## src/rtl/cla_pkg.sv

```systemverilog
// Shared types and helpers for the pipelined carry-lookahead adder/subtractor.
// Holds the flag bundle, the groups-per-stage helper and the saturation constants.
package cla_pkg;

  typedef struct packed {
    logic z;
    logic n;
    logic v;
    logic c;
  } alu_flags_t;

  localparam int MAX_W = 64;

  function automatic int num_groups_per_stage(input int width, input int group, input int stages);
    return width / (group * stages);
  endfunction

  localparam int NUM_GROUPS_PER_STAGE = num_groups_per_stage(16, 4, 2);

  // Positive clamp is 0x7F..F, negative clamp is 0x80..0, both in the low `width` bits.
  function automatic logic [MAX_W-1:0] sat_value(input logic sign, input int width);
    logic [MAX_W-1:0] msb;
    msb = MAX_W'(1) << (width - 1);
    return sign ? msb : (msb - MAX_W'(1));
  endfunction

endpackage

```

## src/rtl/cla_group.sv

```systemverilog
// One GROUP-bit carry-lookahead group: bit sums plus group propagate/generate,
// the group carry-out and the carry entering its top bit (needed for overflow).
module cla_group #(
  parameter int GROUP = 4
) (
  input  logic [GROUP-1:0] a,
  input  logic [GROUP-1:0] b,
  input  logic             cin,
  output logic [GROUP-1:0] s,
  output logic             p,
  output logic             g,
  output logic             cout,
  output logic             c_msb_in
);

  logic [GROUP-1:0] pb;
  logic [GROUP-1:0] gb;
  logic [GROUP:0]   c;
  logic             g_acc;

  assign pb = a ^ b;
  assign gb = a & b;

  always_comb begin
    c     = '0;
    g_acc = 1'b0;
    c[0]  = cin;
    for (int i = 0; i < GROUP; i++) begin
      c[i+1] = gb[i] | (pb[i] & c[i]);
      g_acc  = gb[i] | (pb[i] & g_acc);
    end
  end

  assign s        = pb ^ c[GROUP-1:0];
  assign p        = &pb;
  assign g        = g_acc;
  assign cout     = c[GROUP];
  assign c_msb_in = c[GROUP-1];

endmodule

```

## src/rtl/cla_addsub_pipe.sv

```systemverilog
// Pipelined WIDTH-bit carry-lookahead adder/subtractor with valid/ready and Z/N/V/C flags.
// Define SATURATE_EN to clamp overflowing results to the signed min/max in the last stage.
module cla_addsub_pipe
  import cla_pkg::*;
#(
  parameter int WIDTH  = 16,
  parameter int GROUP  = 4,
  parameter int STAGES = 2
) (
  input  logic             clk,
  input  logic             rst,
  input  logic             in_valid,
  output logic             in_ready,
  input  logic [WIDTH-1:0] a,
  input  logic [WIDTH-1:0] b,
  input  logic             sub,
  output logic             out_valid,
  input  logic             out_ready,
  output logic [WIDTH-1:0] result,
  output logic             flag_z,
  output logic             flag_n,
  output logic             flag_v,
  output logic             flag_c
);

  localparam int SW = WIDTH / STAGES;
  localparam int NG = num_groups_per_stage(WIDTH, GROUP, STAGES);
  localparam int PR = (STAGES > 1) ? STAGES - 1 : 1;

  if ((STAGES < 1) || (WIDTH % (GROUP * STAGES) != 0) || (STAGES > WIDTH / GROUP) ||
      (WIDTH > MAX_W)) begin : g_bad_cfg
    $error("cla_addsub_pipe: illegal WIDTH/GROUP/STAGES combination");
  end

`ifdef SATURATE_EN
  function automatic logic [WIDTH-1:0] saturate(input logic [WIDTH-1:0] raw,
                                                input logic ovf, input logic sign);
    return ovf ? WIDTH'(sat_value(sign, WIDTH)) : raw;
  endfunction
`endif

  logic                         adv;
  logic [STAGES-1:0]            vld_q, vld_d;
  logic [PR-1:0][WIDTH-1:0]     a_q, a_d, bx_q, bx_d, sum_q, sum_d;
  logic [PR-1:0]                cy_q, cy_d;
  logic [STAGES-1:0][WIDTH-1:0] a_in, bx_in, sum_in;
  logic [STAGES-1:0]            cin_in;
  logic [WIDTH-1:0]             result_q, result_d;
  alu_flags_t                   flags_q, flags_d;

  // A stalled output freezes the whole pipe, so bubbles never collapse.
  assign adv      = !vld_q[STAGES-1] || out_ready;
  assign in_ready = adv;

  assign vld_d[0] = in_valid;
  if (STAGES > 1) begin : g_vld_chain
    assign vld_d[STAGES-1:1] = vld_q[STAGES-2:0];
  end else begin : g_single
    assign a_d   = '0;
    assign bx_d  = '0;
    assign sum_d = '0;
    assign cy_d  = '0;
  end

  for (genvar s = 0; s < STAGES; s++) begin : g_stage
    logic [NG:0]      gc;
    logic [NG-1:0]    gp, gg, gco, gcm;
    logic [SW-1:0]    ssum;
    logic [WIDTH-1:0] stage_sum;

    if (s == 0) begin : g_in
      assign a_in[0]   = a;
      assign bx_in[0]  = b ^ {WIDTH{sub}};
      assign cin_in[0] = sub;
      assign sum_in[0] = '0;
    end else begin : g_in
      assign a_in[s]   = a_q[s-1];
      assign bx_in[s]  = bx_q[s-1];
      assign cin_in[s] = cy_q[s-1];
      assign sum_in[s] = sum_q[s-1];
    end

    // Group carries inside the slice come from group P/G, not from group ripple.
    assign gc[0] = cin_in[s];
    for (genvar j = 0; j < NG; j++) begin : g_grp
      cla_group #(.GROUP(GROUP)) u_grp (
        .a        (a_in[s][s*SW + j*GROUP +: GROUP]),
        .b        (bx_in[s][s*SW + j*GROUP +: GROUP]),
        .cin      (gc[j]),
        .s        (ssum[j*GROUP +: GROUP]),
        .p        (gp[j]),
        .g        (gg[j]),
        .cout     (gco[j]),
        .c_msb_in (gcm[j])
      );
      assign gc[j+1] = gg[j] | (gp[j] & gc[j]);
    end

    always_comb begin
      stage_sum              = sum_in[s];
      stage_sum[s*SW +: SW]  = ssum;
    end

    if (s == STAGES - 1) begin : g_last
      logic             ovf;
      logic [WIDTH-1:0] res;
      assign ovf = gc[NG] ^ gcm[NG-1];
`ifdef SATURATE_EN
      assign res = saturate(stage_sum, ovf, a_in[s][WIDTH-1]);
`else
      assign res = stage_sum;
`endif
      assign result_d = res;
      assign flags_d  = alu_flags_t'{z: (res == '0), n: res[WIDTH-1], v: ovf, c: gc[NG]};
    end else begin : g_mid
      assign a_d[s]   = a_in[s];
      assign bx_d[s]  = bx_in[s];
      assign cy_d[s]  = gc[NG];
      assign sum_d[s] = stage_sum;
    end
  end

  // Control and visible outputs: cleared asynchronously.
  always_ff @(posedge clk or posedge rst) begin
    if (rst) begin
      vld_q    <= '0;
      result_q <= '0;
      flags_q  <= '0;
    end else if (adv) begin
      vld_q    <= vld_d;
      result_q <= result_d;
      flags_q  <= flags_d;
    end
  end

  // Inter-stage datapath: operands, partial sums and slice carries.
  always_ff @(posedge clk) begin
    if (adv) begin
      a_q   <= a_d;
      bx_q  <= bx_d;
      sum_q <= sum_d;
      cy_q  <= cy_d;
    end
  end

  assign out_valid = vld_q[STAGES-1];
  assign result    = result_q;
  assign flag_z    = flags_q.z;
  assign flag_n    = flags_q.n;
  assign flag_v    = flags_q.v;
  assign flag_c    = flags_q.c;

endmodule

```

## config.mk

```make
export PLATFORM = asap7
export DESIGN_NAME = cla_addsub_pipe
export DESIGN_NICKNAME = d
export VERILOG_FILES = /design/src/rtl/cla_pkg.sv /design/src/rtl/cla_group.sv /design/src/rtl/cla_addsub_pipe.sv
export SDC_FILE = /design/constraint.sdc
export NUM_CORES = 1
export LEC_CHECK = 0
export BUFFER_PORTS_ARGS = -buffer_cell BUFx2_ASAP7_75t_R
export CAP_MARGIN = 20
export CORE_MARGIN = 1
export CORE_UTILIZATION = 55
export CORNER = BC
export CTS_CLUSTER_DIAMETER = 40
export DETAILED_ROUTE_END_ITERATION = 7
export HOLD_SLACK_MARGIN = 6.0
export PLACE_DENSITY = 0.81
export SLEW_MARGIN = 40
export SYNTH_ARGS = -nofsm -noshare
export SYNTH_HDL_FRONTEND = slang
export SYNTH_SLANG_ARGS = --single-unit
```

## constraint.sdc

```tcl
# times in ps, capacitances in fF
create_clock -name clk -period 470 [get_ports clk]
set_input_delay 94 -clock clk [delete_from_list [all_inputs] [get_ports clk]]
set_output_delay 94 -clock clk [all_outputs]
set_load 3 [all_outputs]
```

==> results summary, run 1 <==
The worst setup path is launched from a flip-flop. The count of yosys warnings during synthesis came out at 1. The transition time of the tightest slew-check pin came out at 135 ps. The worst setup path is captured at a flip-flop.

The worst-case IR drop observed on VDD is 2780 µV. Routability-driven placement finished with a final weighted congestion of 0.544. The latest clock arrival within the worst-skew pair came out at 40 ps. The via count of the first global-routing pass came out at 2,270. The clock passes through at most 2 buffers. The maximum frequency from static timing analysis is 2890 MHz. The initialized floorplan defines 29 standard-cell rows. The highest net fanout along the worst path came out at 3.

The number of detailed-routing iterations run before antenna repair is 2. The initial DRC count is 72. The number of standard cells in the final layout excluding fillers is 391. The data required time at the worst endpoint is 498 ps. The most numerous cell type found on the critical path is FAx1.

The most common cell in the synthesized netlist is INVx1. The number of register bits inferred by synthesis came out at 46. The filler cell count in the final layout came out at 319.

The leakage power summed over all cells is 23.5 nW. The maximum level of the CTS H-tree came out at 2. Summed over all instances, the cell type with the most area after synthesis is DFFASRHQNx1. The floorplan step defined a core boundary enclosing 63.0 µm².

The largest net degree at the start of global routing came out at 71. The total instance count after detailed placement came out at 383. Across every metal layer, demand over resource in global routing totals 7.24%. The count of pins over their slew limit came out at 0.

The number of input and output port buffers inserted is 58. The most used flip-flop cell after synthesis is DFFHQNx1. The areal power density over the cells is 13,100 nW/µm². For this run, design rule violations remaining after detail routing come to 0.

The sequential-to-total area share from yosys stat came out at 42.3%. The routed wire length came out at 565 µm. The clock slew at the register clock pins of the worst setup and hold paths came out at 30 ps. Summed over all nets, wire length on M4 after detailed routing comes to 58 µm. The flip-flop and latch area is 15.3 µm².

Data arrives at the worst endpoint at 374 ps. The per-cell routed wire length is 1.45 µm. The total clock sinks came out at 46. Walking the worst path, the cells encountered are MAJx2 > MAJx2 > MAJx2 > OAI21x1 > FAx1 > INVx1 > FAx1 > INVx1 > FAx1 > INVx1 > FAx1 > AND5x1 > AND4x1 > AO21x2. In this run the tightest slew margin relative to its limit is 57.9%. The share of the synthesized area in the top cell type came out at 22.1%. Measured along the x axis, the die boundary spans 10.1 µm.

The total length of routed M3 wires is 277 µm. The sum of negative setup slack came out at 0 ps. The buffers inserted during post-CTS setup optimization came out at 0. The multi-input combinational cells in the finished layout cover a total of 17.5 µm².

Max-cap violations in this run came to 0. The post-route standard cell area excluding fillers came out at 42.8 µm². The share of synthesized flip-flops with an asynchronous set or reset is 45.7%.

The count of inserted antenna diode cells came out at 0. Cells with a size suffix above 1 make up 39.0% of the layout. By count the netlist is led by 47 x INVx1, 25 x DFFHQNx1, 25 x NAND2x1, 21 x AO21x1, 21 x DFFASRHQNx1. The final critical path time including I/O delays and setup is 346 ps. The number of instances in the synthesized netlist is 257. In the routed layout, each cell is associated on average with a via count of 5.71.

The total number of nets in the final design is 382. In the post-synthesis netlist, the biggest area contributors are DFFASRHQNx1 22%, DFFHQNx1 20%, FAx1 7.4%, NAND2x1 6.1%, INVx1 5.7%. The mean instance size in the synthesized netlist is 0.140 µm². The number of buffers and inverters on the critical path is 3. The post-place instance area came out at 41.9 µm².

The fraction of the cycle the final worst path needs is 73.6%. The clock root buffer master is BUFx2. The clock tree skew after final layout is 4.33 ps.

The total congestion overflow after global routing came out at 0. The number of vias in the routed layout is 2,234. The run finished with clean final reports. The wire length the detailed router placed on M2 came out at 203 µm. The hold violation count in the final report came out at 0. The y dimension of the die came out at 10.1 µm.

The netlist uses 30 different library cells. 59 I/O pins were placed. The CTS buffer count came out at 5.

The floorplan step defined a die boundary enclosing 102 µm². The total half-perimeter wirelength after legalization and detailed placement came out at 448 µm. The mapped netlist covers 36.0 µm². The critical path's largest stage delay came out at 53 ps. Gates resized during post-CTS repair numbered 0. The starting density of the core is 57.2%. The min-delay analysis places its worst path in the category reg2reg.

The worst-path cell with the longest stage delay is DFFHQNx1. From synthesis to final layout, the design area changed by 18.7%. TritonCTS built the clock tree. The first global-routing pass estimated 939 µm of wire. Setup violations remaining at the end of the flow were counted as 0. The number of hold buffers added after CTS was 0. Grouping stages by cell kind, the critical path spends the most delay in adder cells. Setup repair after global routing left no endpoint under its margin. The antenna violation net count after detailed routing came out at 0. The kind of critical path is reg2reg.
## stage by stage
| stage | hold WS (ps) | setup slack [ps] | power [mW] | utilization, % |
|---|---|---|---|---|
| final | 39.1 | 124 | 0.559 | 67.9 |
| after CTS | 39.3 | 125 | 0.562 | 67.9 |
| after floorplan | 36.7 | 105 | 0.427 | - |
| after global placement | 38.4 | 112 | 0.475 | 66.5 |
| after global routing | 41.0 | 118 | 0.577 | 67.9 |
| after detailed placement | 38.7 | 110 | 0.479 | 66.5 |
## final cells by class
| class | instances | share of cell area (%) |
|---|---|---|
| multi-input combinational | 150 | 40.9 |
| sequential | 46 | 35.7 |
| inverter | 48 | 4.94 |
| clock buffer | 8 | 1.98 |
| timing repair buffer | 60 | 10.4 |
| tie | 21 | 2.15 |
| tap | 58 | 3.95 |
## cell families after synthesis
logic type / share of synthesized area [%]
and+or+nand+nor: 14.3
AOI/OAI and AO/OA: 15.8
adders and majority gates: 8.83
other: 0.121
xor gates and xnor gates: 9.55
DFF: 42.3
buffers and inverters: 8.99
## cell usage in the layout (no fill, tap or decap), drive strengths merged, types with 3 or more instances in the layout
master     count
OAI21          8
AOI21          3
NAND2         25
XNOR2          8
DFFASRHQN     21
BUF           68
XOR2          13
OA21          17
AND4           3
AND2          18
INV           48
FA            13
AO21          23
NOR2           6
MAJ            4
TIEHI         21
DFFHQN        25
## flip-flops by register name (all words and copies together), names as in the netlist
register / cells
a_q: 8
cy_q: 1
sum_q: 8
flag_z: 1
bx_q: 8
vld_q: 2
flag_c: 1
result: 16
flag_v: 1
## where the power goes
group | switching, mW | leakage, nW | internal [mW]
clock network | 0.0461 | 0.641 | 0.0411
logic | 0.126 | 16.6 | 0.117
registers | 0.0240 | 6.32 | 0.205
## routing by layer
| layer | vias up | part of all wire, % | global-route usage [%] |
|---|---|---|---|
| M4 | 28 | 10 | 2.84 |
| M1 | 882 | - | - |
| M3 | 124 | 49 | 14.9 |
| M6 | 0 | 0 | 0 |
| M5 | 0 | 4.6 | 2.54 |
| M7 | - | 0 | 0 |
| M2 | 1200 | 36 | 15.1 |
## final timing paths
check,start,endpoint,slack [ps],cells past startpoint
min,vld_q[0],vld_q[1],39,1
min reg2reg,vld_q[0],vld_q[1],39,1
min in group asynchronous,rst,flag_c,80,2
max reg2reg,cy_q,flag_z,124,14
max in group asynchronous,rst,result[3],364,2
max,cy_q,flag_z,124,14
(Power assumes the default switching activity.)
==> run 2: changes to the inputs <==
Clock period 470 ps to 330 ps, I/O delays scaled along.
==> run 2 against run 1 <==
- combinational power up 47%
- critical path depth unchanged
- clock power up 22%
- largest power group unchanged
- highest routed layer unchanged
==> results summary, run 2 (synthesis results as in run 1) <==
The number of detailed-routing iterations run before antenna repair is 3 (+1). The per-cell routed wire length came out at 1.41 µm (-2.4%). The number of vias in the routed layout came out at 2,240 (+0.27%).

The transition time of the tightest slew-check pin is 130 ps (-5.34 ps). The post-place instance area came out at 42.7 µm² (+1.8%). The number of cell rows is 29 (unchanged).

The largest vdd supply drop came out at 3860 µV (+39%). The total instance count after detailed placement is 391 (+2.1%). The signal on the critical path passes through MAJx2 > MAJx2 > MAJx2 > OAI21x1 > FAx1 > INVx1 > FAx1 > INVx1 > FAx1 > INVx1 > FAx1 > AND5x1 > AND4x1 > AO21x2. The leakage power summed over all cells is 24.0 nW (+2.0%). The maximum frequency from static timing analysis is 3050 MHz (+5.6%). The width of the die is 10.1 µm (unchanged). In this run the clock root is driven by a BUFx2. The total congestion overflow after global routing came out at 0 (unchanged). The flow ran to the end, and the final reports show no timing, DRC or antenna violations. The share of layout cells above drive strength 1 is 41.1% (+2.0 points).

The relative slew slack came out at 59.5% (+1.7 points). The total global-route track usage came out at 7.50% (+0.26 points). The maximum level of the CTS H-tree is 2 (unchanged). The clock tree skew after final layout was 3.44 ps (-0.890 ps).

The clock tree from TritonCTS is done. The maximum number of buffers from clock root to sink came out at 2 (unchanged). The critical path's largest stage delay is 44 ps (-8 ps). The highest net fanout along the worst path is 2 (-1). STA classifies the critical path startpoint as a flip-flop. The ratio of routed vias to standard cells is 5.61 (-1.7%). Setup repair after global routing could not meet its margin everywhere. The largest net degree at the start of global routing came out at 39 (-45%). The clock slew at the register clock pins of the worst setup and hold paths was 29 ps (about the same). The critical path in this run is classified as reg2reg. The die area came to 102 µm² (unchanged). The I/O pin total came to 59 (unchanged). The residual DRC count is 0 (unchanged). The final critical path time including I/O delays and setup is 328 ps (-18.3 ps).

The CTS buffer count was 5 (unchanged). The areal power density over the cells came to 18,100 nW/µm² (+39%). The worst-path cell with the longest stage delay is DFFHQNx1. The count of inserted antenna diode cells came out at 0 (unchanged). The placer congestion estimate came to 0.540 (-0.75%).

The fraction of the cycle the final worst path needs came out at 99.3% (+26 points). The post-route standard cell area excluding fillers is 43.4 µm² (+1.4%). The via count of the first global-routing pass is 2,344 (+3.3%). The count of maximum capacitance violations was 0 (unchanged). The starting density of the core is 57.2% (unchanged). The initial DRC count is 54 (-25%).

The worst hold path belongs to the class in2reg. The data required time at the worst endpoint is 359 ps (-139 ps). The final core area utilization came out at 68.8% (+0.95 points). The latest clock arrival within the worst-skew pair is 40 ps (about the same). The filler cell count in the final layout is 330 (+3.4%). The total half-perimeter wirelength after legalization and detailed placement came to 468 µm (+4.5%). The total M4 wirelength after detailed routing is 62 µm (+6.9%).

The count of pins over their slew limit came out at 0 (unchanged). The area added between synthesis and finish is 20.4%. In the layout the commonest cells are 64 x BUFx2, 46 x INVx1, 25 x NAND2x1, 25 x DFFHQNx1. The total length of routed M3 wires was 273 µm (-1.4%). The y dimension of the die is 10.1 µm (unchanged).

The quantity of gates resized following cts came out at 0 (unchanged). The wire length the detailed router placed on M2 was 197 µm (-3.0%). The flip-flop count of the largest register, all copies and words added is 16 (unchanged).

Grouping stages by cell kind, the critical path spends the most delay in adder cells. The antenna violation net count after detailed routing is 0 (unchanged). The critical path arrival came out at 357 ps (-17 ps).

The library cell used most frequently in the layout, excluding fill and tap cells, is BUFx2. The wire length of the first global-routing pass came out at 973 µm (+3.6%). The hold violation count in the final report is 0 (unchanged). STA classifies the critical path endpoint as a flip-flop. The core area is 63.0 µm² (unchanged).

The total clock sinks came out at 46 (unchanged). The number of standard cells in the final layout excluding fillers is 399 (+2.0%). The total number of nets in the final design was 390 (+2.1%). By instance count, the cell type seen most on the critical path is FAx1.

The critical path buffer and inverter count came out at 3 (unchanged). The number of input and output port buffers inserted came out at 58 (unchanged). The routed wire length is 563 µm (-0.35%). The number of setup violations in the final report came out at 0 (unchanged).
==> run 2: cell count changes in the layout (fill, tap and decap cells not counted) <==
cell	before	now
BUFx12	1	0
BUFx3	1	8
BUFx6f	1	2
INVx1	47	46
INVx2	1	2
INVx3	0	1
XOR2x1	1	0
XOR2x2	12	13
==> run 2: final timing paths <==
check,slack [ps],cells after the start,start,endpoint
worst min-delay path,35,2,in_valid,vld_q[0]
worst max register to register,2,14,a_q[8],flag_z
worst max-delay path,2,14,a_q[8],flag_z
worst min register to register,39,1,vld_q[0],vld_q[1]
max in group asynchronous,255,2,rst,result[0]
min in group asynchronous,50,2,rst,result[6]
==> run 2: cell type report <==
| class | instances | area [µm²] | share of cell area (%) |
|---|---|---|---|
| Clock buffer | 7 | 0.612 | 1.41 |
| Clock inverter | 1 | 0.0729 | 0.168 |
| Inverter | 48 | 2.13 | 4.91 |
| Multi-Input combinational cell | 150 | 17.5 | 40.3 |
| Sequential cell | 46 | 15.3 | 35.2 |
| Tap cell | 58 | 1.69 | 3.90 |
| Tie cell | 21 | 0.919 | 2.12 |
| Timing Repair Buffer | 68 | 5.22 | 12.0 |
==> run 2: stage by stage <==
stage	setup TNS (ps)	total power [mW]	hold slack, ps	setup slack, ps
CTS	0	0.790	34.2	4.39
detailed placement	0	0.689	39.1	1.43
global placement	0	0.685	38.5	6.44
floorplan	-0.869	0.610	36.6	-0.869
global route	-9.68	0.812	32.8	-9.68
finish	0	0.786	34.5	2.38
==> run 2: per-layer routing <==
| layer | part of all wire, % | vias up | GRT usage [%] |
|---|---|---|---|
| M1 | - | 898 | - |
| M2 | 35 | 1204 | 15.1 |
| M3 | 48 | 110 | 15.2 |
| M4 | 11 | 28 | 3.41 |
| M5 | 5.2 | 0 | 3.09 |
| M6 | 0 | 0 | 0 |
| M7 | 0 | - | 0 |
==> run 2: worst register-to-register path, delay by kind of cell, from the launching register on <==
kind	cells	stage delay [ps]
fa+ha+maj	7	151
compound gates	2	25
buf+inv	3	42
flops	1	44
simple gates	2	55
==> run 2: power by group <==
part	switching, mW	total, mW	internal, mW	leakage, nW
clock	0.0666	0.106	0.0398	0.462
combinational	0.183	0.356	0.173	17.2
sequential	0.0318	0.323	0.292	6.32
==> run 2: what timing repair did <==
item / in CTS / in global routing
hold buffers: 0 / 0
setup endpoints to repair: 0 / 1
setup buffers: 0 / 0
==> run 3: changes to the inputs <==
Settings changed: ABC_AREA set to 1.
==> run 3 against run 2 <==
- non-clock buffer count shrank 6
- clock skew grew 0.36 ps
- wire length shrank 6.0%
- synthesized area grew 0.61%
- die area grew 0.50%
- flip-flop and latch count is the same
- combinational power shrank 5%
- global-route usage shrank 0.43 points
- via count shrank 1.6%
- critical path type unchanged
==> results summary, run 3 <==
The leakage power summed over all cells came to 22.4 nW (-6.6%). The number of detailed-routing iterations run before antenna repair came to 2 (-1). The worst setup path is launched from a flip-flop. The final critical path time including I/O delays and setup came out at 305 ps (-22.5 ps). The count of yosys warnings during synthesis is 1 (unchanged).

The CTS buffer count came out at 5 (unchanged). The mean instance size in the synthesized netlist came to 0.134 µm² (-4.6%). The total half-perimeter wirelength after legalization and detailed placement is 442 µm (-5.7%). The clock tree skew after final layout came out at 3.80 ps (+0.363 ps).

The share of synthesized flip-flops with an asynchronous set or reset is 45.7% (unchanged). The most frequent cell after synthesis is INVx1. The transition time of the tightest slew-check pin is 128 ps (-1.73 ps).

In the post-synthesis netlist, the biggest area contributors are DFFASRHQNx1 22%, DFFHQNx1 20%, NOR2x1 11%, AO21x1 9.2%, FAx1 7.3%. The critical path arrival is 332 ps (-24 ps). The total congestion overflow after global routing is 0 (unchanged). The startpoint identified for the worst hold timing path is a[11].

The final core area utilization came to 68.6% (-0.23 points). Leaving out fill and tap cells, the most frequent cell in the layout is BUFx2. The switching portion of total power was 35.9% (+0.061 points).

The power share of the combinational group came to 42.7% (-2.6 points). The residual DRC count is 0 (unchanged). Ranked by instance count, the synthesized netlist is headed by 52 x INVx1, 47 x NOR2x1, 38 x AO21x1, 25 x DFFHQNx1, 21 x DFFASRHQNx1. The maximum frequency from static timing analysis came to 3280 MHz (+7.4%). The clock tree from TritonCTS is done.

The worst register-to-register path begins at bx_q[10]. The I/O pin total is 59 (unchanged). The post-placement setup slack is 0.528 ps (-0.902 ps).

The cell sitting at the root of the clock tree is a BUFx2. The net switching power of the design came out at 283 µW (+0.48%). The number of instances in the synthesized netlist is 271 (+5.4%). The kind of critical path is reg2reg. The hold violation count in the final report was 0 (unchanged).

The share of the synthesized area in the top cell type came out at 22.0% (-0.13 points). The buffers inserted during post-CTS setup optimization came out at 0 (unchanged). The antenna violation net count after detailed routing is 0 (unchanged). The cell depth of the worst min-delay path is 2 (unchanged). The placer congestion estimate is 0.538 (-0.24%). The clock group share of total power came out at 15.7% (+2.2 points). The initial DRC count is 48 (-11%). The data required time at the worst endpoint came to 357 ps (-2 ps). The per-cell routed wire length is 1.30 µm (-8.1%). The wire length of the first global-routing pass is 923 µm (-5.1%). The total power came out at 789 µW (+0.31%).

The capture instance of the worst register-to-register path is flag_z. The highest net fanout along the worst path is 3 (+1). The starting density of the core came to 57.5% (+0.35 points). The largest vdd supply drop is 3840 µV (-0.53%). The largest net degree at the start of global routing came to 38 (-2.6%). The width of the die came out at 10.1 µm (+0.25%). The total number of nets in the final design is 399 (+2.3%). The sequential-to-total area share from yosys stat is 42.1% (-0.26 points).

The relative slew slack is 60.1% (+0.54 points). The total clock sinks is 46 (unchanged). The largest total area in the synthesized netlist belongs to DFFASRHQNx1. The cell internal power dissipation came out at 506 µW (+0.22%).

The maximum level of the CTS H-tree is 2 (unchanged). The count of pins over their slew limit is 0 (unchanged). In the synthesized netlist the dominant register cell turns out to be DFFHQNx1. The ratio of routed vias to standard cells is 5.40 (-3.8%). The count of inserted antenna diode cells was 0 (unchanged). The number of setup violations in the final report came to 0 (unchanged). The total global-route track usage is 7.06% (-0.43 points). The clock slew at the register clock pins of the worst setup and hold paths was 30 ps (about the same). The share of power burned in registers came to 41.6% (+0.5 points).

The y dimension of the die is 10.1 µm (+0.25%). The quantity of gates resized following cts is 0 (unchanged). The die area came out at 102 µm² (+0.50%). The maximum number of buffers from clock root to sink came out at 2 (unchanged).

The flow ran to the end, and the final reports show no timing, DRC or antenna violations. The via count of the first global-routing pass is 2,172 (-7.3%). The number of input and output port buffers inserted came out at 58 (unchanged). The count of hold-fix buffers inserted at cts came out at 0 (unchanged). The routed wire length is 529 µm (-6.0%). STA classifies the critical path endpoint as a flip-flop. The share of layout cells above drive strength 1 came out at 29.4% (-12 points). The hold slack is 35.6 ps (+1.04 ps). The number of distinct library cell variants in the gate-level netlist after synthesis was 29 (-3.3%). Setup repair after global routing left no endpoint under its margin.

The latest clock arrival within the worst-skew pair is 41 ps (about the same). The fraction of the cycle the final worst path needs came out at 92.5% (-6.8 points). The areal power density over the cells is 18,200 nW/µm² (+0.65%).

The sum of negative setup slack came out at 0 ps (unchanged). The core area came out at 63.0 µm² (unchanged). The worst hold path terminates at a_q[11]. The count of maximum capacitance violations came out at 0 (unchanged). The library cells used most frequently in the layout, excluding fill and tap cells, are 64 x BUFx2, 52 x INVx1, 47 x NOR2x1. The final worst setup slack came out at 24.9 ps (+22.5 ps). The number of cell rows is 29 (unchanged).

The path class of the tightest hold or removal check is in2reg. The flip-flop count of the largest register, all copies and words added came out at 16 (unchanged). The setup slack of the most critical reg-to-reg path is 25 ps (+22 ps). The number of cells on the worst reg-to-reg path came to 14 (unchanged). The area added between synthesis and finish came out at 19.3%.

The number of register bits inferred by synthesis is 46 (unchanged). The number of vias in the routed layout came out at 2,204 (-1.6%). The netlist area before placement is 36.2 µm² (+0.61%).
## run 3: final cells by class
class,instances,area (µm²)
clock buffer,8,0.846
tie,21,0.919
inverter,55,2.49
sequential,46,15.3
fill,358,19.8
multi-input combinational,158,17.4
timing repair buffer,62,4.58
tap,58,1.69
## run 3: how the worst max path moves through the flow
| stage | to | cells past startpoint | slack [ps] | startpoint |
|---|---|---|---|---|
| finish | flag_z | 14 | 25 | bx_q[10] |
| global route | flag_z | 14 | 11 | bx_q[10] |
| CTS | flag_z | 14 | 20 | bx_q[10] |
| detailed placement | sum_q[7] | 11 | 0.5 | sub |
| global placement | sum_q[7] | 11 | 4 | sub |
| floorplan | sum_q[7] | 12 | 2 | sub |
## run 3: kinds of logic after synthesis
| kind of cell | Yosys count | share of synthesized area [%] |
|---|---|---|
| flip-flops | 46 | 42.1 |
| adder cells (fa/ha/maj) | 14 | 7.69 |
| AO/OA/AOI/OAI | 54 | 14.1 |
| other | 1 | 0.121 |
| buffers and inverters | 66 | 9.66 |
| AND/OR/NAND/NOR | 71 | 17.7 |
| XOR/XNOR | 19 | 8.57 |
## run 3: stage by stage
| stage | area, µm² | std cells |
|---|---|---|
| 2_1_floorplan | 37.4 | 291 |
| 3_3_place_gp | 42.4 | 400 |
| 3_5_place_dp | 42.4 | 400 |
| 4_1_cts | 43.2 | 408 |
| 5_1_grt | 43.2 | 408 |
| 6_report | 43.2 | 408 |
## run 3: worst max-delay path, stage by stage, from the launching register on
cell,delay (ps)
DFFHQNx1,49
INVx1,18
AOI22x1,15
OAI21x1,10
AO21x1,19
FAx1,16
INVx1,12
FAx1,16
INVx1,12
FAx1,22
INVx1,13
FAx1,43
AND4x1,29
NAND3x1,9
OAI21x1,9
## run 3: power by group through the flow
stage	Sequential (mW)	Combinational, mW	Clock [mW]
after CTS	0.329	0.341	0.124
final	0.328	0.337	0.124
after global routing	0.333	0.356	0.130
after global placement	0.335	0.337	0
after floorplan	0.331	0.277	0
after detailed placement	0.336	0.340	0
## run 3: per-layer routing
layer	vias to the layer above	GRT usage [%]	routed length (µm)	part of all wire, %
M1	913	-	-	-
M2	1151	15.3	205	39
M3	109	13.1	240	45
M4	31	3.41	55	10
M5	0	3.09	28	5.3
M6	0	0	0	0
M7	-	0	0	0
